This design was run with a modified .lib file in place of the original IHP SG13G2 PDK's. Gate delays, capacitances and power were changed (see the excerpt below), so these are not the results of the original IHP SG13G2. The PDK's .lef, .gds and wire RC files are unchanged.

[config.mk]
export PLATFORM = ihp-sg13g2
export DESIGN_NAME = dlf_nco
export DESIGN_NICKNAME = d
export VERILOG_FILES = /design/src/rtl/dlf_nco.sv
export SDC_FILE = /design/constraint.sdc
export NUM_CORES = 1
export LEC_CHECK = 0
export ABC_AREA = 1
export BUFFER_PORTS_ARGS = -buffer_cell sg13g2_buf_4
export CAP_MARGIN = 30
export CORE_UTILIZATION = 35
export DETAILED_ROUTE_END_ITERATION = 10
export LIB_FILES = /design/modified/sg13g2_stdcell_typ_1p20V_25C.lib
export PLACE_DENSITY = 0.55
export SYNTH_ARGS = -nofsm -noshare
export SYNTH_HDL_FRONTEND = slang
export SYNTH_SLANG_ARGS = --single-unit
[constraint.sdc]
create_clock -name aclk -period 2.2 [get_ports aclk]
set_input_delay 0.22 -clock aclk [delete_from_list [all_inputs] [get_ports aclk]]
set_output_delay 0.22 -clock aclk [all_outputs]
set_load 0.02 [all_outputs]
[src/rtl/dlf_nco.sv]
// dlf_nco: numerically controlled oscillator fed by the digital loop filter.
// Signed corrections arrive on an AXI-stream slave, are scaled and added to a
// base frequency word, and the resulting FCW steps a phase accumulator once per
// accepted output beat. Truncated phase words leave on an AXI-stream master.
// Optional build macro: DLF_NCO_DITHER_EN adds LFSR dither to the output word.
module dlf_nco #(
    parameter int CTRL_WIDTH = 16,
    parameter int ACC_WIDTH  = 32,
    parameter int OUT_WIDTH  = 16,
    parameter int GAIN_SHIFT = 8
) (
    input  logic                  aclk,
    input  logic                  resetn,
    input  logic [CTRL_WIDTH-1:0] s_axis_tdata,
    input  logic                  s_axis_tlast,
    input  logic                  s_axis_tvalid,
    output logic                  s_axis_tready,
    output logic [OUT_WIDTH-1:0]  m_axis_tdata,
    output logic                  m_axis_tlast,
    output logic                  m_axis_tvalid,
    input  logic                  m_axis_tready,
    input  logic [ACC_WIDTH-1:0]  base_fcw,
    input  logic                  enable,
    output logic [ACC_WIDTH-1:0]  fcw_out,
    output logic [15:0]           wrap_count
);

    typedef enum logic {IDLE = 1'b0, RUN = 1'b1} state_t;

    state_t                  state_reg, state_next;
    logic [ACC_WIDTH-1:0]    acc_reg;
    logic [ACC_WIDTH-1:0]    fcw_reg;
    logic [CTRL_WIDTH-1:0]   corr_reg;
    logic                    sync_pend_reg;
    logic [OUT_WIDTH-1:0]    tdata_reg;
    logic                    tlast_reg;
    logic [15:0]             wrap_count_reg;

    logic                    s_hs;
    logic                    m_hs;
    logic                    load_current;
    logic signed [ACC_WIDTH-1:0] corr_ext;
    logic [ACC_WIDTH-1:0]    corr_scaled;
    logic [ACC_WIDTH:0]      sum_wide;
    logic [ACC_WIDTH-1:0]    acc_next;
    logic                    carry_next;
    logic [OUT_WIDTH-1:0]    word_next;

    // The slave side never back-pressures: the newest correction always wins.
    assign s_axis_tready = resetn;
    assign s_hs          = resetn & s_axis_tvalid;
    assign m_axis_tvalid = (state_reg == RUN);
    assign m_hs          = (state_reg == RUN) & m_axis_tready;

    assign m_axis_tdata  = tdata_reg;
    assign m_axis_tlast  = tlast_reg;
    assign fcw_out       = fcw_reg;
    assign wrap_count    = wrap_count_reg;

    // Sign-extend the correction to accumulator width, then apply the loop gain.
    assign corr_ext    = ACC_WIDTH'(signed'(corr_reg));
    assign corr_scaled = corr_ext << GAIN_SHIFT;

    // Next phase: a pending sync request zeroes the phase instead of stepping it.
    always_comb begin
        sum_wide = {1'b0, acc_reg} + {1'b0, fcw_reg};
        acc_next   = sum_wide[ACC_WIDTH-1:0];
        carry_next = sum_wide[ACC_WIDTH];
        if (sync_pend_reg) begin
            acc_next   = '0;
            carry_next = 1'b0;
        end
    end

`ifdef DLF_NCO_DITHER_EN
    // Dither never exceeds one output LSB and is capped at the LFSR width.
    localparam int DITHER_W = ((ACC_WIDTH - OUT_WIDTH) > 16) ? 16 : (ACC_WIDTH - OUT_WIDTH);

    logic [15:0]          lfsr_reg;
    logic [ACC_WIDTH-1:0] dither_ext;
    logic [ACC_WIDTH-1:0] word_src;

    generate
        if (DITHER_W > 0) begin : g_dither
            assign dither_ext = ACC_WIDTH'(lfsr_reg[DITHER_W-1:0]);
        end else begin : g_no_dither
            assign dither_ext = '0;
        end
    endgenerate

    // Dither only touches the emitted word; the accumulator and carry stay clean.
    assign word_src  = acc_next + dither_ext;
    assign word_next = word_src[ACC_WIDTH-1 -: OUT_WIDTH];

    // Fibonacci LFSR x^16+x^14+x^13+x^11+1, stepped once per output handshake.
    always_ff @(posedge aclk) begin
        if (!resetn) begin
            lfsr_reg <= 16'hACE1;
        end else if (m_hs) begin
            lfsr_reg <= {lfsr_reg[0] ^ lfsr_reg[2] ^ lfsr_reg[3] ^ lfsr_reg[5], lfsr_reg[15:1]};
        end
    end
`else
    assign word_next = acc_next[ACC_WIDTH-1 -: OUT_WIDTH];
`endif

    // Next-state logic: start emitting on enable, stop only after a handshake.
    always_comb begin
        state_next   = state_reg;
        load_current = 1'b0;
        case (state_reg)
            IDLE: begin
                if (enable) begin
                    state_next   = RUN;
                    load_current = 1'b1;
                end
            end
            RUN: begin
                if (m_axis_tready && !enable) begin
                    state_next = IDLE;
                end
            end
            default: state_next = IDLE;
        endcase
    end

    // State register.
    always_ff @(posedge aclk) begin
        if (!resetn) begin
            state_reg <= IDLE;
        end else begin
            state_reg <= state_next;
        end
    end

    // Correction capture and FCW update; FCW is refreshed every cycle.
    always_ff @(posedge aclk) begin
        if (!resetn) begin
            corr_reg <= '0;
            fcw_reg  <= '0;
        end else begin
            fcw_reg <= base_fcw + corr_scaled;
            if (s_hs) begin
                corr_reg <= s_axis_tdata;
            end
        end
    end

    // Phase-sync request: a new request wins over the clear from a handshake.
    always_ff @(posedge aclk) begin
        if (!resetn) begin
            sync_pend_reg <= 1'b0;
        end else if (s_hs && s_axis_tlast) begin
            sync_pend_reg <= 1'b1;
        end else if (m_hs) begin
            sync_pend_reg <= 1'b0;
        end
    end

    // Accumulator and output beat: load current phase on start, step on handshake.
    always_ff @(posedge aclk) begin
        if (!resetn) begin
            acc_reg        <= '0;
            tdata_reg      <= '0;
            tlast_reg      <= 1'b0;
            wrap_count_reg <= '0;
        end else if (load_current) begin
            tdata_reg <= acc_reg[ACC_WIDTH-1 -: OUT_WIDTH];
            tlast_reg <= 1'b0;
        end else if (m_hs) begin
            acc_reg   <= acc_next;
            tdata_reg <= word_next;
            tlast_reg <= carry_next;
            if (carry_next) begin
                wrap_count_reg <= wrap_count_reg + 16'd1;
            end
        end
    end

endmodule

[ihp-sg13g2_excerpts/config.mk]
# From ihp-sg13g2/config.mk (excerpt)
# A value set with ?= is a default, which the design's own settings replace.
export DONT_USE_CELLS += \
sg13g2_lgcp_1 \
sg13g2_sighold \
sg13g2_slgcp_1 \
sg13g2_dfrbp_2
export IO_PLACER_V ?= Metal2
export IO_PLACER_H ?= Metal3
export CORE_MARGIN ?= 17.5
export PLACE_DENSITY ?= 0.65
export MIN_ROUTING_LAYER    ?= Metal2
export MAX_ROUTING_LAYER    ?= Metal5
[ihp-sg13g2_excerpts/tech.lef]
# From ihp-sg13g2/lef/sg13g2_tech.lef (excerpt)
LAYER Metal1
  TYPE ROUTING ;
  DIRECTION HORIZONTAL ;
  PITCH 0.42 ;
  WIDTH 0.16 ;
END Metal1
LAYER Metal2
  TYPE ROUTING ;
  DIRECTION VERTICAL ;
  PITCH 0.48 ;
  WIDTH 0.20 ;
END Metal2
LAYER Metal3
  TYPE ROUTING ;
  DIRECTION HORIZONTAL ;
  PITCH 0.42 ;
  WIDTH 0.20 ;
END Metal3
LAYER Metal4
  TYPE ROUTING ;
  DIRECTION VERTICAL ;
  PITCH 0.48 ;
  WIDTH 0.20 ;
END Metal4
LAYER Metal5
  TYPE ROUTING ;
  DIRECTION HORIZONTAL ;
  PITCH 0.42 ;
  WIDTH 0.20 ;
END Metal5
# From ihp-sg13g2/lef/sg13g2_stdcell.lef (excerpt)
SITE CoreSite
  CLASS CORE ;
  SIZE 0.48 BY 3.78 ;
END CoreSite
[ihp-sg13g2_excerpts/setRC.tcl]
# From ihp-sg13g2/setRC.tcl (excerpt)
# kohm/um and pF/um, for estimates until the routed wires are extracted.
set_layer_rc -layer Metal2 -resistance 2.53519E-03 -capacitance 1.69121E-04
set_layer_rc -layer Metal3 -resistance 1.54329E-03 -capacitance 1.82832E-04
set_layer_rc -layer Metal4 -resistance 6.31424E-04 -capacitance 1.66454E-04
set_layer_rc -layer Metal5 -resistance 6.84051E-04 -capacitance 8.57431E-05
set_wire_rc -signal -resistance 2.07259E-03 -capacitance 1.73072E-04
set_wire_rc -clock -resistance 2.48603E-03 -capacitance 1.44812E-04
[ihp-sg13g2_excerpts/modified/cells.lib]
/* modified .lib (not the original values) */
/* An excerpt, not the whole library; the values are the modified ones that the flow read. It holds,
   for a selection of cell families, the type with the most total area after synthesis of the first
   run. Some cells of the worst setup path after layout of the first run are included. Some of that
   path's arcs have their delay table, with only the index points near the path's slews and loads.
   Of an arc's conditions, only those that set its delay on the path are kept. The other tables are
   samples, cut to their first index points. Everything else is left out. */
/* /design/modified/sg13g2_stdcell_typ_1p20V_25C.lib (modified) */
library (sg13g2_stdcell_typ_1p20V_25C) {
  delay_model : table_lookup;
  capacitive_load_unit (1,pf);
  leakage_power_unit : "1pW";
  time_unit : "1ns";
  voltage_unit : "1V";
  nom_voltage : 1.2;
  power_lut_template (POWER_7x7ds1) {
    variable_1 : input_transition_time;
    variable_2 : total_output_net_capacitance;
  }
  lu_table_template (TIMING_DELAY_7x7ds1) {
    variable_1 : input_net_transition;
    variable_2 : total_output_net_capacitance;
  }
  power_lut_template (passive_POWER_7x1ds1) {
    variable_1 : input_transition_time;
  }
  cell (sg13g2_a21oi_1) {
    area : 9.072;
    cell_leakage_power : 74.41;
    pin (Y) {
      direction : "output";
      function : "!((A1*A2)+B1)";
      timing () {
        related_pin : "A1";
        timing_sense : negative_unate;
        timing_type : combinational;
        cell_fall (TIMING_DELAY_7x7ds1) {
          index_1 ("0.0186, 0.0966");
          index_2 ("0.001, 0.0234, 0.039");
          values ( \
            "0.027641, 0.0939939, 0.138812", \
            "0.0480428, 0.123401, 0.168624" \
          );
        }
      }
      internal_power () {
        related_pin : "B1";
        rise_power (POWER_7x7ds1) {
          index_1 ("0.0186, 0.0966");
          index_2 ("0.001, 0.0234, 0.039");
          values ( \
            "0.00132287, 0.00158681, 0.00156246", \
            "0.0012878, 0.00144001, 0.00146834" \
          );
        }
      }
    }
    pin (A1) {
      direction : "input";
      capacitance : 0.00220016;
    }
    pin (A2) {
      direction : "input";
      capacitance : 0.00222613;
    }
    pin (B1) {
      direction : "input";
      capacitance : 0.00210115;
    }
  }
  cell (sg13g2_and2_1) {
    area : 9.072;
    cell_leakage_power : 152.747;
    pin (X) {
      direction : "output";
      function : "(A*B)";
      timing () {
        related_pin : "A";
        timing_sense : positive_unate;
        timing_type : combinational;
        cell_rise (TIMING_DELAY_7x7ds1) {
          index_1 ("0.0186, 0.0966, 0.174");
          index_2 ("0.001, 0.0234, 0.039");
          values ( \
            "0.0623196, 0.126977, 0.168058", \
            "0.092578, 0.15815, 0.19916", \
            "0.112434, 0.178783, 0.220005" \
          );
        }
      }
    }
    pin (A) {
      direction : "input";
      capacitance : 0.00216118;
    }
    pin (B) {
      direction : "input";
      capacitance : 0.0021557;
    }
  }
  cell (sg13g2_buf_1) {
    area : 7.2576;
    cell_leakage_power : 75.0156;
    pin (X) {
      direction : "output";
      function : "A";
      timing () {
        related_pin : "A";
        timing_sense : positive_unate;
        timing_type : combinational;
        cell_fall (TIMING_DELAY_7x7ds1) {
          index_1 ("0.0186, 0.0966");
          index_2 ("0.001, 0.0234, 0.039, 0.0648");
          values ( \
            "0.0347809, 0.0712081, 0.0942308, 0.132111", \
            "0.0564177, 0.0938098, 0.116876, 0.154787" \
          );
        }
      }
    }
    pin (A) {
      direction : "input";
      capacitance : 0.00183335;
    }
  }
  cell (sg13g2_dfrbpq_1) {
    area : 48.9888;
    cell_leakage_power : 393.097;
    pin (Q) {
      direction : "output";
      function : "IQ";
      timing () {
        related_pin : "CLK";
        timing_sense : non_unate;
        timing_type : rising_edge;
        cell_rise (TIMING_DELAY_7x7ds1) {
          index_1 ("0.0186, 0.0966");
          index_2 ("0.001, 0.0234");
          values ( \
            "0.114108, 0.161736", \
            "0.141535, 0.189582" \
          );
        }
      }
    }
    pin (CLK) {
      direction : "input";
      capacitance : 0.00216035;
      internal_power () {
        rise_power (passive_POWER_7x1ds1) {
          index_1 ("0.0186, 0.0966, 0.174");
          values ( \
            "0.0102735, 0.00991427, 0.00993882" \
          );
        }
      }
    }
    pin (D) {
      direction : "input";
      capacitance : 0.0011073;
    }
    pin (RESET_B) {
      direction : "input";
      capacitance : 0.00396759;
    }
    ff (IQ,IQN) {
      clear : "RESET_B'";
      clocked_on : "CLK";
      next_state : "D";
    }
  }
  cell (sg13g2_inv_1) {
    area : 5.4432;
    cell_leakage_power : 78.124;
    pin (Y) {
      direction : "output";
      function : "!(A)";
      timing () {
        related_pin : "A";
        timing_sense : negative_unate;
        timing_type : combinational;
        cell_rise (TIMING_DELAY_7x7ds1) {
          index_1 ("0.0186, 0.0966");
          index_2 ("0.001, 0.0234");
          values ( \
            "0.0152179, 0.0628237", \
            "0.0294767, 0.0942605" \
          );
        }
      }
    }
    pin (A) {
      direction : "input";
      capacitance : 0.0028101;
    }
  }
  cell (sg13g2_nand2_1) {
    area : 7.2576;
    cell_leakage_power : 61.7467;
    pin (Y) {
      direction : "output";
      function : "!(A*B)";
      internal_power () {
        related_pin : "B";
        rise_power (POWER_7x7ds1) {
          index_1 ("0.0186, 0.0966");
          index_2 ("0.001, 0.0234, 0.039");
          values ( \
            "0.00166879, 0.00179501, 0.0017739", \
            "0.00153828, 0.00167855, 0.001683" \
          );
        }
      }
    }
    pin (A) {
      direction : "input";
      capacitance : 0.00199129;
    }
    pin (B) {
      direction : "input";
      capacitance : 0.0020549;
    }
  }
  cell (sg13g2_nand2_2) {
    area : 10.8864;
    pin (Y) {
      direction : "output";
      function : "!(A*B)";
      timing () {
        related_pin : "A";
        timing_sense : negative_unate;
        timing_type : combinational;
        cell_fall (TIMING_DELAY_7x7ds1) {
          index_1 ("0.0186, 0.0966, 0.174");
          index_2 ("0.001, 0.0468");
          values ( \
            "0.021652, 0.10022", \
            "0.0379581, 0.13251", \
            "0.0471583, 0.160558" \
          );
        }
      }
    }
    pin (A) {
      direction : "input";
      capacitance : 0.00385822;
    }
    pin (B) {
      direction : "input";
      capacitance : 0.00394206;
    }
  }
  cell (sg13g2_nor2_1) {
    area : 7.2576;
    cell_leakage_power : 64.6803;
    pin (Y) {
      direction : "output";
      function : "!(A+B)";
      timing () {
        related_pin : "A";
        timing_sense : negative_unate;
        timing_type : combinational;
        cell_rise (TIMING_DELAY_7x7ds1) {
          index_1 ("0.0186, 0.0966, 0.174");
          index_2 ("0.001, 0.0234");
          values ( \
            "0.0390115, 0.160813", \
            "0.0610179, 0.189757", \
            "0.0729752, 0.215012" \
          );
        }
      }
    }
    pin (A) {
      direction : "input";
      capacitance : 0.00252376;
    }
    pin (B) {
      direction : "input";
      capacitance : 0.00242282;
    }
  }
  cell (sg13g2_o21ai_1) {
    area : 9.072;
    cell_leakage_power : 129.173;
    pin (Y) {
      direction : "output";
      function : "!((A1+A2)*B1)";
      timing () {
        related_pin : "A1";
        timing_sense : negative_unate;
        timing_type : combinational;
        cell_rise (TIMING_DELAY_7x7ds1) {
          index_1 ("0.0186, 0.0966");
          index_2 ("0.001, 0.0234, 0.039");
          values ( \
            "0.070852, 0.237045, 0.350843", \
            "0.101069, 0.271394, 0.385492" \
          );
        }
      }
    }
    pin (A1) {
      direction : "input";
      capacitance : 0.00256238;
    }
    pin (A2) {
      direction : "input";
      capacitance : 0.00253886;
    }
    pin (B1) {
      direction : "input";
      capacitance : 0.00243932;
    }
  }
  cell (sg13g2_or2_2) {
    area : 10.8864;
    cell_leakage_power : 193.337;
    pin (X) {
      direction : "output";
      function : "(A+B)";
      timing () {
        related_pin : "A";
        timing_sense : positive_unate;
        timing_type : combinational;
        cell_rise (TIMING_DELAY_7x7ds1) {
          index_1 ("0.0186, 0.0966, 0.174");
          index_2 ("0.001, 0.0468");
          values ( \
            "0.0446069, 0.0925853", \
            "0.0724417, 0.120935", \
            "0.0914563, 0.141385" \
          );
        }
      }
    }
    pin (A) {
      direction : "input";
      capacitance : 0.00201399;
    }
    pin (B) {
      direction : "input";
      capacitance : 0.00187258;
    }
  }
  cell (sg13g2_tiehi) {
    area : 7.2576;
    cell_leakage_power : 52.2595;
    pin (L_HI) {
      direction : "output";
      function : "1";
    }
  }
  cell (sg13g2_xnor2_1) {
    area : 14.5152;
    cell_leakage_power : 200.61;
    pin (Y) {
      direction : "output";
      function : "!(A^B)";
    }
    pin (A) {
      direction : "input";
      capacitance : 0.00421634;
    }
    pin (B) {
      direction : "input";
      capacitance : 0.00381623;
    }
  }
  cell (sg13g2_xor2_1) {
    area : 14.5152;
    pin (X) {
      direction : "output";
      function : "(A^B)";
      timing () {
        related_pin : "B";
        timing_sense : positive_unate;
        timing_type : combinational;
        when : "!A";
        cell_rise (TIMING_DELAY_7x7ds1) {
          index_1 ("0.0186, 0.0966");
          index_2 ("0.001, 0.0234");
          values ( \
            "0.0808475, 0.219615", \
            "0.11467, 0.255783" \
          );
        }
      }
    }
    pin (A) {
      direction : "input";
      capacitance : 0.00430895;
    }
    pin (B) {
      direction : "input";
      capacitance : 0.00385171;
    }
  }
}
Results with the modified .lib:
* The excerpt's cells in the synthesized netlist of the first run
** Cells by type
- dfrbpq_1 :: count 115, total area 5633.7 sq um
- nand2_1 :: count 213, total area 1545.9 sq um
- a21oi_1 :: count 127, total area 1152.1 sq um
- inv_1 :: count 143, total area 778.4 sq um
- o21ai_1 :: count 54, total area 489.9 sq um
- nand2_2 :: count 41, total area 446.3 sq um
- nor2_1 :: count 40, total area 290.3 sq um
- xnor2_1 :: count 15, total area 217.7 sq um
- xor2_1 :: count 14, total area 203.2 sq um
- buf_1 :: count 25, total area 181.4 sq um
- or2_2 :: count 12, total area 130.6 sq um
- and2_1 :: count 8, total area 72.6 sq um
- tiehi :: count 1, total area 7.3 sq um
- types not in the excerpt (20) :: count 157, total area 1738.1 sq um
- total :: count 965, total area 12887.6 sq um

* Slew, load and delay along the final worst setup path of the first run
Extracted parasitics: loads include the wires, and delays are computed at the effective capacitance, not at the whole load.
** Start of the path
- Kind :: register to register
- Clock arrival at the launching flip-flop :: 0.2089 ns
** Arcs
- dfrbpq_1 :: timing arc CLK -> Q, transitions rise -> rise, wire delay to the input 0.0000 ns, input transition 0.0139 ns, fanout 3, load capacitance 0.0141 pF, arc delay 0.1402 ns
- xor2_1 :: timing arc B -> X, transitions rise -> rise, wire delay to the input 0.0001 ns, input transition 0.0480 ns, fanout 2, load capacitance 0.0080 pF, arc delay 0.1375 ns
- nand2_2 :: timing arc B -> Y, transitions rise -> fall, wire delay to the input 0.0001 ns, input transition 0.0996 ns, fanout 3, load capacitance 0.0112 pF, arc delay 0.0649 ns
- nand3_1 :: timing arc A -> Y, transitions fall -> rise, wire delay to the input 0.0001 ns, input transition 0.0399 ns, fanout 2, load capacitance 0.0075 pF, arc delay 0.0406 ns
- nand3_1 :: timing arc A -> Y, transitions rise -> fall, wire delay to the input 0.0000 ns, input transition 0.0402 ns, fanout 4, load capacitance 0.0146 pF, arc delay 0.1056 ns
- nand2_2 :: timing arc A -> Y, transitions fall -> rise, wire delay to the input 0.0002 ns, input transition 0.1094 ns, fanout 2, load capacitance 0.0059 pF, arc delay 0.0395 ns
- nand3_1 :: timing arc A -> Y, transitions rise -> fall, wire delay to the input 0.0000 ns, input transition 0.0305 ns, fanout 3, load capacitance 0.0117 pF, arc delay 0.0889 ns
- nand2_2 :: timing arc A -> Y, transitions fall -> rise, wire delay to the input 0.0002 ns, input transition 0.0912 ns, fanout 3, load capacitance 0.0080 pF, arc delay 0.0400 ns
- nand3_1 :: timing arc A -> Y, transitions rise -> fall, wire delay to the input 0.0000 ns, input transition 0.0308 ns, fanout 1, load capacitance 0.0048 pF, arc delay 0.0554 ns
- nand2_2 :: timing arc A -> Y, transitions fall -> rise, wire delay to the input 0.0000 ns, input transition 0.0494 ns, fanout 2, load capacitance 0.0082 pF, arc delay 0.0309 ns
- nand2_2 :: timing arc A -> Y, transitions rise -> fall, wire delay to the input 0.0001 ns, input transition 0.0255 ns, fanout 1, load capacitance 0.0042 pF, arc delay 0.0287 ns
- nand2_2 :: timing arc A -> Y, transitions fall -> rise, wire delay to the input 0.0000 ns, input transition 0.0222 ns, fanout 2, load capacitance 0.0094 pF, arc delay 0.0262 ns
- [... 12 more ...]
- nand3_1 :: timing arc A -> Y, transitions rise -> fall, wire delay to the input 0.0000 ns, input transition 0.0259 ns, fanout 2, load capacitance 0.0077 pF, arc delay 0.0683 ns
- nand2_2 :: timing arc A -> Y, transitions fall -> rise, wire delay to the input 0.0001 ns, input transition 0.0668 ns, fanout 2, load capacitance 0.0060 pF, arc delay 0.0318 ns
- nand3_1 :: timing arc A -> Y, transitions rise -> fall, wire delay to the input 0.0000 ns, input transition 0.0244 ns, fanout 1, load capacitance 0.0050 pF, arc delay 0.0550 ns
- nand2_2 :: timing arc A -> Y, transitions fall -> rise, wire delay to the input 0.0000 ns, input transition 0.0511 ns, fanout 3, load capacitance 0.0128 pF, arc delay 0.0372 ns
- nand2_2 :: timing arc A -> Y, transitions rise -> fall, wire delay to the input 0.0002 ns, input transition 0.0315 ns, fanout 2, load capacitance 0.0083 pF, arc delay 0.0372 ns
- nand2_2 :: timing arc A -> Y, transitions fall -> rise, wire delay to the input 0.0001 ns, input transition 0.0303 ns, fanout 1, load capacitance 0.0047 pF, arc delay 0.0225 ns
- nand2_2 :: timing arc A -> Y, transitions rise -> fall, wire delay to the input 0.0000 ns, input transition 0.0221 ns, fanout 2, load capacitance 0.0075 pF, arc delay 0.0336 ns
- nand2_2 :: timing arc A -> Y, transitions fall -> rise, wire delay to the input 0.0001 ns, input transition 0.0267 ns, fanout 5, load capacitance 0.0271 pF, arc delay 0.0477 ns
- nand2_2 :: timing arc A -> Y, transitions rise -> fall, wire delay to the input 0.0007 ns, input transition 0.0507 ns, fanout 5, load capacitance 0.0237 pF, arc delay 0.0704 ns
- buf_1 :: timing arc A -> X, transitions fall -> fall, wire delay to the input 0.0003 ns, input transition 0.0810 ns, fanout 6, load capacitance 0.0373 pF, arc delay 0.1094 ns
- nand2_1 :: timing arc A -> Y, transitions fall -> rise, wire delay to the input 0.0004 ns, input transition 0.0799 ns, fanout 1, load capacitance 0.0027 pF, arc delay 0.0354 ns
- a21oi_1 :: timing arc A1 -> Y, transitions rise -> fall, wire delay to the input 0.0000 ns, input transition 0.0263 ns, fanout 1, load capacitance 0.0025 pF, arc delay 0.0340 ns
** At the end point
- Data arrival time :: 2.0358 ns
- Data required time :: 2.3215 ns
- Path slack :: 0.2857 ns

Results with the modified .lib:
==> metrics.txt, run 1 <==
# TYPE chip_impl_metric gauge
chip_impl_info{name="run_status",value="finished, violations left"} 1
chip_impl_info{name="violations_in_the_final_reports",value="fanout limit"} 1
chip_impl_metric{name="achievable-frequency",unit="MHz"} 522
chip_impl_info{name="hold_path.startpoint",value="base_fcw[1]"} 1
chip_impl_metric{name="max_transition_viols_final",unit=""} 0
chip_impl_metric{name="max_slew_margin",unit="%"} 91.0
chip_impl_metric{name="io_pins",unit=""} 121
chip_impl_metric{name="synth_area",unit="um^2"} 12900
chip_impl_metric{name="drtPass1Iterations",unit=""} 4
chip_impl_info{name="min_to",value="fcw_out[1]"} 1
chip_impl_metric{name="initial_utilization",unit="%"} 35.6
chip_impl_metric{name="h_tree_level_count",unit=""} 5
chip_impl_metric{name="final_nets",unit=""} 1306
chip_impl_metric{name="timing.clock.skew",unit="ns"} 0.00663
chip_impl_metric{name="timing.hold.ws",unit="ns"} 0.110
chip_impl_metric{name="clk_pin_slew",unit="ns"} 0.01
chip_impl_metric{name="final_wirelength",unit="mm"} 25.5
chip_impl_info{name="tritoncts",value="done"} 1
chip_impl_metric{name="post_cts.repair.setup_buffers",unit=""} 0
chip_impl_metric{name="vdd_ir_drop_max",unit="V"} 0.0224
chip_impl_metric{name="power_density",unit="nW/um^2"} 371
chip_impl_metric{name="cts_made_buffers",unit=""} 49
chip_impl_metric{name="clk-insertion-delay-late",unit="ns"} 0.21
chip_impl_info{name="worstReg2RegStart",value="fcw_out[2]"} 1
chip_impl_metric{name="antenna_cells",unit=""} 0
chip_impl_metric{name="dr_total_vias",unit=""} 6274
chip_impl_info{name="worst_setup_path_end_kind",value="flip-flop"} 1
chip_impl_info{name="post_synth_most_frequent_cells",value="nand2_1, inv_1, a21oi_1, dfrbpq_1, o21ai_1"} 1
chip_impl_metric{name="power_leakage",unit="nW"} 1140
chip_impl_metric{name="cts_hold_buffers",unit=""} 0
chip_impl_metric{name="drv_fanout",unit=""} 1
chip_impl_info{name="most_used_flip_flop_cell_after_synthesis",value="dfrbpq_1"} 1
chip_impl_metric{name="worst_r2r_path_depth",unit=""} 35
chip_impl_metric{name="deepest_clock_path_buffer_count",unit=""} 3
chip_impl_info{name="critPathMostFrequentCell",value="nand2_2"} 1
chip_impl_metric{name="cts_repair_resize_count",unit=""} 0
chip_impl_info{name="synthTopCellsByArea",value="dfrbpq_1, nand2_1, a21oi_1"} 1
chip_impl_metric{name="maxCapViolations",unit=""} 0
chip_impl_metric{name="drt_first_iter_violations",unit=""} 207
chip_impl_info{name="holdCritPathClass",value="in2reg"} 1
chip_impl_info{name="slowest_stage",value="dfrbpq_1"} 1
chip_impl_info{name="post-synth-top-area-cell",value="dfrbpq_1"} 1
chip_impl_metric{name="synthesis.area_per_instance",unit="um^2"} 13.4
chip_impl_metric{name="fp.dieArea",unit="um^2"} 51500
chip_impl_metric{name="chipWidth",unit="um"} 227
chip_impl_info{name="yosysMostFrequentCell",value="nand2_1"} 1
chip_impl_metric{name="path_max_fanout",unit=""} 6
chip_impl_metric{name="ys_types",unit=""} 33
chip_impl_metric{name="grt_usage",unit="%"} 6.75
chip_impl_metric{name="yosys_register_bits",unit=""} 115
chip_impl_metric{name="fin_crit",unit="ns"} 1.91
chip_impl_info{name="clock-root-buffer",value="buf_8"} 1
chip_impl_metric{name="clkSinkCount",unit=""} 115
chip_impl_metric{name="critPathArrivalTime",unit="ns"} 2.04
chip_impl_metric{name="die-height",unit="um"} 227
chip_impl_metric{name="dp_hpwl",unit="mm"} 20.3
chip_impl_info{name="setup.worst_path.class",value="reg2reg"} 1
chip_impl_metric{name="grt_pass1_vias",unit=""} 6580
chip_impl_metric{name="worstHoldPathCells",unit=""} 3
chip_impl_metric{name="yosys_warnings",unit=""} 1
chip_impl_metric{name="report.final.hold_viol_count",unit=""} 0
chip_impl_metric{name="layout_overhead_on_the_synthesized_area",unit="%"} 31.1
chip_impl_metric{name="synth_largest_type_area_fraction",unit="%"} 43.7
chip_impl_metric{name="synth.yosys.seq_area_share",unit="%"} 43.7
chip_impl_metric{name="viasPerCell",unit=""} 4.97
chip_impl_metric{name="overflow",unit=""} 0
chip_impl_metric{name="finalSetupViolations",unit=""} 0
chip_impl_info{name="worst_r2r_endpoint",value="wrap_count[15]"} 1
chip_impl_metric{name="rrSetupSlack",unit="ns"} 0.29
chip_impl_metric{name="core_region_area",unit="um^2"} 36200
chip_impl_metric{name="fp-row-count",unit=""} 50
chip_impl_metric{name="synthesis.instances",unit=""} 965
chip_impl_metric{name="grt_antenna_before_repair",unit=""} 0
chip_impl_metric{name="tapCellCount",unit=""} 0
chip_impl_metric{name="final.period_utilization",unit="%"} 87.0
chip_impl_metric{name="antenna_left",unit=""} 0
chip_impl_metric{name="buffer_ports.inserted",unit=""} 120
chip_impl_metric{name="place.gp.congestion",unit=""} 0.506
chip_impl_metric{name="drc_errors_left",unit=""} 0
chip_impl_metric{name="grt_pass1_wl",unit="mm"} 40.5
chip_impl_info{name="cp-start-kind",value="flip-flop"} 1
chip_impl_metric{name="worst_pin_slew",unit="ns"} 0.225
chip_impl_metric{name="drive_above_1_share",unit="%"} 20.3
chip_impl_metric{name="critical_path.max_stage_delay",unit="ns"} 0.14
chip_impl_metric{name="grt_start_max_net_pins",unit=""} 17
chip_impl_metric{name="timing.critical_path.required",unit="ns"} 2.32
chip_impl_metric{name="post_drt_wl_per_cell",unit="um"} 20.2
chip_impl_metric{name="timing.setup.tns",unit="ns"} 0
chip_impl_info{name="rsz0062_at_grt",value="no"} 1
[layout by cell type, fill, tap and decap left out, drive strengths merged, types with 3 or more instances in the layout]
| cell type | count |
|---|---|
| xor2 | 14 |
| buf | 221 |
| nand2 | 254 |
| nor2 | 42 |
| inv | 147 |
| nand3 | 53 |
| nand3b | 7 |
| nor3 | 8 |
| o21ai | 54 |
| nor2b | 10 |
| a21o | 4 |
| xnor2 | 15 |
| nand2b | 31 |
| and2 | 8 |
| or2 | 19 |
| nand4 | 3 |
| dfrbpq | 115 |
| tiehi | 115 |
| a21oi | 139 |
[stage by stage]
stage	instance area, um^2	utilization [%]	setup slack, ns	total power [W]	cells
floorplan	13700	-	0.528	0.00310	1079
global placement	15300	42.2	0.386	0.00331	1201
detailed placement	15300	42.2	0.319	0.00332	1201
CTS	16900	46.7	0.294	0.00634	1263
global route	16900	46.7	0.0227	0.00653	1263
finish	16900	46.7	0.286	0.00628	1263
[worst max-delay path by stage]
| stage | slack, ns | start | end |
|---|---|---|---|
| after global routing | 0.02 | acc_reg[2] | wrap_count[2] |
| after global placement | 0.39 | fcw_out[2] | wrap_count[15] |
| after detailed placement | 0.32 | fcw_out[2] | wrap_count[15] |
| after floorplan | 0.53 | fcw_out[2] | wrap_count[7] |
| final | 0.29 | fcw_out[2] | wrap_count[15] |
| after CTS | 0.29 | fcw_out[2] | wrap_count[15] |
[critical path: cells and delay by family (launching register included)]
family          cells  cell delay, ns
simple gates       32            1.40
flops               1            0.14
xor+xnor            1            0.14
buf+inv             1            0.11
compound gates      1            0.03
[cell families (layout without fill, tap and decap cells)]
| logic type | count (synthesis) | in the layout | share of synthesized area [%] |
|---|---|---|---|
| compound gates | 201 | 201 | 14.9 |
| xor+xnor | 29 | 29 | 3.27 |
| buf+inv | 184 | 368 | 9.87 |
| flops | 115 | 115 | 43.7 |
| other cells | 1 | 115 | 0.0563 |
| simple gates | 435 | 435 | 28.2 |
[final cells by class]
type / instances / area, um^2
Clock buffer: 62 / 1620
Fill cell: 2268 / 19300
Inverter: 147 / 811
Multi-Input combinational cell: 665 / 5970
Sequential cell: 115 / 5630
Tie cell: 115 / 835
Timing Repair Buffer: 159 / 2020
[power by group]
group | switching (W) | total [W] | internal [W]
clock network | 0.000745 | 0.00298 | 0.00223
registers | 0.0000522 | 0.00281 | 0.00276
logic | 0.000272 | 0.000491 | 0.000219
[metal layers]
| metal | wire length (um) | share of wire [%] | track usage [%] | vias to the layer above |
|---|---|---|---|---|
| Metal1 | - | - | - | 3607 |
| Metal2 | 13500 | 53 | 15.9 | 2622 |
| Metal3 | 11800 | 46 | 11.5 | 45 |
| Metal4 | 235 | 0.92 | 0 | 0 |
| Metal5 | 0 | 0 | 0 | - |
Note: power is estimated with default switching activity, not from simulation.
==> inputs of run 2 (changes only) <==
--- a/config.mk
+++ b/config.mk
@@ -8,10 +8,13 @@
 export ABC_AREA = 1
 export BUFFER_PORTS_ARGS = -buffer_cell sg13g2_buf_4
 export CAP_MARGIN = 30
+export CELL_PAD_IN_SITES_DETAIL_PLACEMENT = 0
+export CELL_PAD_IN_SITES_GLOBAL_PLACEMENT = 2
 export CORE_UTILIZATION = 35
 export DETAILED_ROUTE_END_ITERATION = 10
 export LIB_FILES = /design/modified/sg13g2_stdcell_typ_1p20V_25C.lib
-export PLACE_DENSITY = 0.55
+export PLACE_DENSITY = 0.81
 export SYNTH_ARGS = -nofsm -noshare
 export SYNTH_HDL_FRONTEND = slang
 export SYNTH_SLANG_ARGS = --single-unit
+export TNS_END_PERCENT = 5
Results with the modified .lib:
==> run 2 against run 1 <==
Effect of this change:
- the run still ends with fanout limit unresolved
- hold slack worse by 0.0010 ns
- worst setup slack gained 0.084 ns
- utilization is essentially flat
- critical path depth decreased by 1
- register-to-register slack better by 0.08 ns
- clock power barely moved
- largest power group unchanged
==> metrics.txt, run 2 (synthesis results as in run 1) <==
# TYPE chip_impl_metric gauge
chip_impl_metric{name="post_drt_wl_per_cell",unit="um"} 20.3
chip_impl_metric{name="io_pins",unit=""} 121
chip_impl_metric{name="drt-metal2-wl",unit="mm"} 13.1
chip_impl_metric{name="switching_share",unit="%"} 16.7
chip_impl_metric{name="clk-insertion-delay-late",unit="ns"} 0.21
chip_impl_metric{name="die-height",unit="um"} 227
chip_impl_metric{name="maxCapViolations",unit=""} 0
chip_impl_metric{name="design_power_total",unit="W"} 0.00625
chip_impl_metric{name="h_tree_level_count",unit=""} 5
chip_impl_metric{name="place.gp.congestion",unit=""} 0.510
chip_impl_metric{name="tapCellCount",unit=""} 0
chip_impl_metric{name="cts_hold_buffers",unit=""} 0
chip_impl_metric{name="timing.setup.tns",unit="ns"} 0
chip_impl_info{name="critPathCapture",value="wrap_count[9]"} 1
chip_impl_metric{name="post_cts.repair.setup_buffers",unit=""} 0
chip_impl_metric{name="max_transition_viols_final",unit=""} 0
chip_impl_info{name="rsz0062_at_grt",value="no"} 1
chip_impl_metric{name="max_slew_margin",unit="%"} 91.0
chip_impl_metric{name="grt_pass1_wl",unit="mm"} 41.4
chip_impl_metric{name="drv_fanout",unit=""} 1
chip_impl_metric{name="final_nets",unit=""} 1305
chip_impl_info{name="crit_start",value="fcw_out[2]"} 1
chip_impl_info{name="critPathMostFrequentCell",value="nand2_2"} 1
chip_impl_metric{name="dr_total_vias",unit=""} 6239
chip_impl_metric{name="grt_pass1_vias",unit=""} 6690
chip_impl_metric{name="fp.dieArea",unit="um^2"} 51500
chip_impl_metric{name="core_region_area",unit="um^2"} 36200
chip_impl_metric{name="initial_utilization",unit="%"} 35.6
chip_impl_metric{name="metal3_length",unit="mm"} 12.5
chip_impl_info{name="worstReg2RegStart",value="fcw_out[2]"} 1
chip_impl_metric{name="viasPerCell",unit=""} 4.94
chip_impl_metric{name="chipWidth",unit="um"} 227
chip_impl_info{name="run_status",value="finished, violations left"} 1
chip_impl_metric{name="deepest_clock_path_buffer_count",unit=""} 3
chip_impl_metric{name="buffer_ports.inserted",unit=""} 120
chip_impl_info{name="holdCritPathClass",value="in2reg"} 1
chip_impl_metric{name="dp_hpwl",unit="mm"} 20.7
chip_impl_metric{name="critical_path.max_stage_delay",unit="ns"} 0.14
chip_impl_metric{name="worst_pin_slew",unit="ns"} 0.227
chip_impl_metric{name="seq_power_share",unit="%"} 44.9
chip_impl_info{name="mostFrequentLayoutCell",value="nand2_1"} 1
chip_impl_metric{name="switching_power",unit="W"} 0.00105
chip_impl_metric{name="power_density",unit="nW/um^2"} 370
chip_impl_info{name="cp-start-kind",value="flip-flop"} 1
chip_impl_metric{name="vdd_ir_drop_max",unit="V"} 0.00508
chip_impl_metric{name="report.final.hold_viol_count",unit=""} 0
chip_impl_metric{name="drt_first_iter_violations",unit=""} 219
chip_impl_metric{name="combPwrFrac",unit="%"} 7.9
chip_impl_metric{name="rrSetupSlack",unit="ns"} 0.37
chip_impl_metric{name="critPathArrivalTime",unit="ns"} 1.95
chip_impl_metric{name="timing.critical_path.required",unit="ns"} 2.32
chip_impl_metric{name="achievable-frequency",unit="MHz"} 546
chip_impl_metric{name="timing.clock.skew",unit="ns"} 0.00473
chip_impl_metric{name="timing.hold.ws",unit="ns"} 0.109
chip_impl_metric{name="fin_crit",unit="ns"} 1.83
chip_impl_metric{name="metal4RoutedLength",unit="um"} 44
chip_impl_metric{name="cts_repair_resize_count",unit=""} 0
chip_impl_metric{name="overflow",unit=""} 0
chip_impl_metric{name="final.period_utilization",unit="%"} 83.2
chip_impl_metric{name="antenna_cells",unit=""} 0
chip_impl_metric{name="layout_overhead_on_the_synthesized_area",unit="%"} 31.1
chip_impl_metric{name="place_inst",unit=""} 1200
chip_impl_metric{name="critical_path_buf_inv_count",unit=""} 1
chip_impl_metric{name="drive_above_1_share",unit="%"} 20.3
chip_impl_metric{name="place_worst_setup_slack",unit="ns"} 0.358
chip_impl_metric{name="pwr-share-clk",unit="%"} 47.2
chip_impl_metric{name="clkSinkCount",unit=""} 115
chip_impl_metric{name="cts_made_buffers",unit=""} 49
chip_impl_metric{name="drtPass1Iterations",unit=""} 4
chip_impl_metric{name="finalSetupViolations",unit=""} 0
chip_impl_metric{name="fp-row-count",unit=""} 50
chip_impl_metric{name="drc_errors_left",unit=""} 0
chip_impl_info{name="most-common-layout-cells",value="nand2_1, inv_1, a21oi_1"} 1
chip_impl_metric{name="intPower",unit="W"} 0.00521
chip_impl_metric{name="path_max_fanout",unit=""} 8
chip_impl_metric{name="final_wirelength",unit="mm"} 25.6
chip_impl_info{name="worst_r2r_endpoint",value="wrap_count[9]"} 1
chip_impl_metric{name="total_stage_count_of_the_critical_path",unit=""} 34
chip_impl_metric{name="power_leakage",unit="nW"} 1140
chip_impl_metric{name="antenna_left",unit=""} 0
chip_impl_metric{name="setup_ws",unit="ns"} 0.369
chip_impl_metric{name="worst_r2r_path_depth",unit=""} 34
chip_impl_metric{name="grt_usage",unit="%"} 6.92
chip_impl_metric{name="grt_antenna_before_repair",unit=""} 0
chip_impl_info{name="clock-root-buffer",value="buf_8"} 1
chip_impl_info{name="slowest_stage",value="dfrbpq_1"} 1
chip_impl_info{name="tritoncts",value="done"} 1
chip_impl_info{name="worst_setup_path_end_kind",value="flip-flop"} 1
chip_impl_info{name="critical_path.top_delay_family",value="simple AND/OR/NAND/NOR gates"} 1
chip_impl_info{name="violations_in_the_final_reports",value="fanout limit"} 1
chip_impl_info{name="setup.worst_path.class",value="reg2reg"} 1
chip_impl_metric{name="layoutNonFillerInstCount",unit=""} 1262
chip_impl_metric{name="clk_pin_slew",unit="ns"} 0.02
chip_impl_metric{name="grt_start_max_net_pins",unit=""} 17
run 2: cell count changes in the layout (fill, tap and decap cells not counted):
cell,previous run,this run
buf_1,39,38
run 2: layout make-up:
cell class,count,area [um^2]
multi-input cells,665,5970
repair buffers,158,2020
inverters,147,811
fillers,2254,19300
flip-flops and latches,115,5630
clock buffers,62,1620
tie cells,115,835
run 2: worst min path at each step:
stage | from | slack, ns | depth (start not counted) | to
floorplan | acc_reg[0] | 0.19 | 2 | acc_reg[0]
detailed placement | acc_reg[0] | 0.20 | 2 | acc_reg[0]
global placement | acc_reg[0] | 0.20 | 2 | acc_reg[0]
CTS | base_fcw[2] | 0.09 | 3 | fcw_out[2]
global route | base_fcw[2] | 0.08 | 3 | fcw_out[2]
finish | base_fcw[2] | 0.11 | 3 | fcw_out[2]
run 2: tightest hold or removal path, stage by stage:
cell     delay [ns]
buf_4          0.04
nand2_1        0.02
inv_1          0.02
run 2: per-stage QoR:
stage	utilization [%]	cell area [um^2]
2_1_floorplan	-	13700
6_report	46.7	16900
5_1_grt	46.7	16900
4_1_cts	46.7	16900
3_3_place_gp	42.2	15300
3_5_place_dp	42.2	15300
run 2: per-layer routing:
layer,up-vias,share of wire (%),track usage (%)
Metal2,2607,51,15.6
Metal3,19,49,12.4
Metal5,-,0.039,0
Metal1,3609,-,-
Metal4,4,0.17,0
run 2: power groups by stage:
stage               Combinational, W  Clock (W)  Sequential [W]
floorplan                   0.000265          0         0.00283
global placement            0.000499          0         0.00282
detailed placement          0.000500          0         0.00282
CTS                         0.000502    0.00300         0.00281
global route                0.000569    0.00313         0.00282
finish                      0.000495    0.00295         0.00281
==> inputs of run 3 (changes only) <==
==> constraint.sdc (replaced) <==
create_clock -name aclk -period 1.8 [get_ports aclk]
set_input_delay 0.18 -clock aclk [delete_from_list [all_inputs] [get_ports aclk]]
set_output_delay 0.18 -clock aclk [all_outputs]
set_load 0.02 [all_outputs]
Results with the modified .lib:
==> run 3 against run 2 <==
Effect of this change:
- the run still ends with fanout limit unresolved
- combinational power is 24% higher
- register-to-register slack worse by 0.32 ns
- wire length is 1.5% higher
- critical path depth stayed put
- critical path type unchanged
==> metrics.txt, run 3 (synthesis results as in run 1) <==
# TYPE chip_impl_metric gauge
chip_impl_info{name="run_status",value="finished, violations left"} 1
chip_impl_info{name="violations_in_the_final_reports",value="fanout limit"} 1
chip_impl_metric{name="final_wirelength",unit="mm"} 26.0
chip_impl_metric{name="vdd_ir_drop_max",unit="V"} 0.00761
chip_impl_metric{name="report.final.hold_viol_count",unit=""} 0
chip_impl_info{name="clock-root-buffer",value="buf_8"} 1
chip_impl_metric{name="dr_total_vias",unit=""} 6351
chip_impl_metric{name="antenna_left",unit=""} 0
chip_impl_info{name="worstReg2RegStart",value="fcw_out[2]"} 1
chip_impl_metric{name="combPwrFrac",unit="%"} 8.0
chip_impl_metric{name="layout_overhead_on_the_synthesized_area",unit="%"} 32.5
chip_impl_info{name="worst_setup_path_end_kind",value="flip-flop"} 1
chip_impl_metric{name="grt_pass1_wl",unit="mm"} 41.4
chip_impl_metric{name="switching_power",unit="W"} 0.00129
chip_impl_metric{name="tapCellCount",unit=""} 0
chip_impl_metric{name="power_density",unit="nW/um^2"} 449
chip_impl_info{name="mostFrequentLayoutCell",value="nand2_1"} 1
chip_impl_metric{name="grt_usage",unit="%"} 6.94
chip_impl_metric{name="place.gp.congestion",unit=""} 0.508
chip_impl_metric{name="fp.dieArea",unit="um^2"} 51500
chip_impl_metric{name="switching_share",unit="%"} 16.9
chip_impl_metric{name="grt_antenna_before_repair",unit=""} 0
chip_impl_metric{name="final_nets",unit=""} 1317
chip_impl_metric{name="h_tree_level_count",unit=""} 5
chip_impl_metric{name="drv_fanout",unit=""} 1
chip_impl_info{name="rsz0062_at_grt",value="yes"} 1
chip_impl_metric{name="die-height",unit="um"} 227
chip_impl_metric{name="initial_utilization",unit="%"} 35.6
chip_impl_metric{name="finalSetupViolations",unit=""} 0
chip_impl_metric{name="seq_power_share",unit="%"} 44.8
chip_impl_metric{name="drc_errors_left",unit=""} 0
chip_impl_metric{name="timing.hold.ws",unit="ns"} 0.0711
chip_impl_info{name="cp-start-kind",value="flip-flop"} 1
chip_impl_metric{name="timing.setup.tns",unit="ns"} 0
chip_impl_metric{name="max_slew_margin",unit="%"} 91.3
chip_impl_metric{name="clkSinkCount",unit=""} 115
chip_impl_metric{name="critPathArrivalTime",unit="ns"} 1.87
chip_impl_metric{name="overflow",unit=""} 0
chip_impl_metric{name="antenna_cells",unit=""} 0
chip_impl_metric{name="grt_start_max_net_pins",unit=""} 17
chip_impl_metric{name="max_transition_viols_final",unit=""} 0
chip_impl_info{name="slowest_stage",value="dfrbpq_2"} 1
chip_impl_info{name="hold_path.startpoint",value="base_fcw[7]"} 1
chip_impl_metric{name="deepest_clock_path_buffer_count",unit=""} 3
chip_impl_metric{name="worst_pin_slew",unit="ns"} 0.218
chip_impl_metric{name="viasPerCell",unit=""} 4.99
chip_impl_info{name="crit_start",value="fcw_out[2]"} 1
chip_impl_metric{name="path_max_fanout",unit=""} 8
chip_impl_metric{name="buffer_ports.inserted",unit=""} 120
chip_impl_metric{name="dp_hpwl",unit="mm"} 20.7
chip_impl_metric{name="cts_hold_buffers",unit=""} 0
chip_impl_metric{name="fin_crit",unit="ns"} 1.75
chip_impl_metric{name="clk-insertion-delay-late",unit="ns"} 0.21
chip_impl_metric{name="intPower",unit="W"} 0.00637
chip_impl_metric{name="timing.clock.skew",unit="ns"} 0.00409
chip_impl_metric{name="nFillCells",unit=""} 2289
chip_impl_metric{name="post_drt_wl_per_cell",unit="um"} 20.4
chip_impl_metric{name="timing.critical_path.required",unit="ns"} 1.92
chip_impl_metric{name="achievable-frequency",unit="MHz"} 571
chip_impl_info{name="holdCritPathClass",value="in2reg"} 1
chip_impl_metric{name="drtPass1Iterations",unit=""} 4
chip_impl_metric{name="critical_path.max_stage_delay",unit="ns"} 0.14
chip_impl_metric{name="chipWidth",unit="um"} 227
chip_impl_metric{name="drive_above_1_share",unit="%"} 21.9
chip_impl_metric{name="clk_pin_slew",unit="ns"} 0.01
chip_impl_metric{name="io_pins",unit=""} 121
chip_impl_info{name="critPathMostFrequentCell",value="nand2_2"} 1
chip_impl_metric{name="grt_pass1_vias",unit=""} 6792
chip_impl_info{name="tritoncts",value="done"} 1
chip_impl_metric{name="final.period_utilization",unit="%"} 97.3
chip_impl_metric{name="design_power_total",unit="W"} 0.00766
chip_impl_info{name="setup.worst_path.class",value="reg2reg"} 1
chip_impl_metric{name="power_leakage",unit="nW"} 1120
chip_impl_metric{name="fp-row-count",unit=""} 50
chip_impl_metric{name="core_region_area",unit="um^2"} 36200
chip_impl_metric{name="maxCapViolations",unit=""} 0
chip_impl_info{name="most-common-layout-cells",value="nand2_1, inv_1, a21oi_1"} 1
chip_impl_metric{name="cts_made_buffers",unit=""} 49
chip_impl_metric{name="drt_first_iter_violations",unit=""} 181
chip_impl_metric{name="final_standard_cell_utilization_of_the_core",unit="%"} 47.2
chip_impl_metric{name="pwr-share-clk",unit="%"} 47.2
[run 3: final cells by class]
type | count | area (um^2) | share of cell area [%]
multi-input cells | 665 | 6040 | 35.4
flip-flops and latches | 115 | 5640 | 33.0
repair buffers | 170 | 2130 | 12.5
clock buffers | 62 | 1620 | 9.50
tie cells | 115 | 835 | 4.89
inverters | 147 | 811 | 4.75
[run 3: repair_timing]
action                                  CTS  global route
pin swaps                                 0             5
endpoints found under the hold margin     0             0
setup buffers                             1             3
gates cloned                              0             0
endpoints found under the setup margin   15            33
gates resized for setup                   0            24
[run 3: worst paths after layout]
kind	to	slack (ns)	cells after the start
max	wrap_count[13]	0.05	34
min	fcw_out[7]	0.07	3
max reg2reg	wrap_count[13]	0.05	34
min reg2reg	acc_reg[0]	0.21	2
[run 3: power groups by stage]
stage	registers [W]	clock network [W]	logic, W
final	0.00343	0.00362	0.000614
after global routing	0.00345	0.00385	0.000704
after CTS	0.00343	0.00369	0.000616
after detailed placement	0.00345	0	0.000613
after global placement	0.00345	0	0.000615
after floorplan	0.00346	0	0.000324
[run 3: metrics by stage]
stage	cell area, um^2	setup slack, ns	cells
after floorplan	13700	0.128	1079
after global placement	15300	0.0525	1208
after detailed placement	15300	-0.00393	1208
after CTS	17000	0.00289	1271
after global routing	17100	-0.151	1274
final	17100	0.0487	1274
[run 3: critical path, delay by kind of cell (launching register included)]
family	cells	cell delay, ns
AOI/OAI and AO/OA	1	0.05
xor gates and xnor gates	1	0.12
buffers and inverters	1	0.07
DFF	1	0.14
and+or+nand+nor	31	1.23
[run 3: routing by layer]
layer	vias up	global-route usage, %	part of all wire, %	wire, um
Metal5	-	0	0	0
Metal4	0	0	0.54	139
Metal3	30	12.4	48	12500
Metal2	2694	15.7	51	13400
Metal1	3627	-	-	-
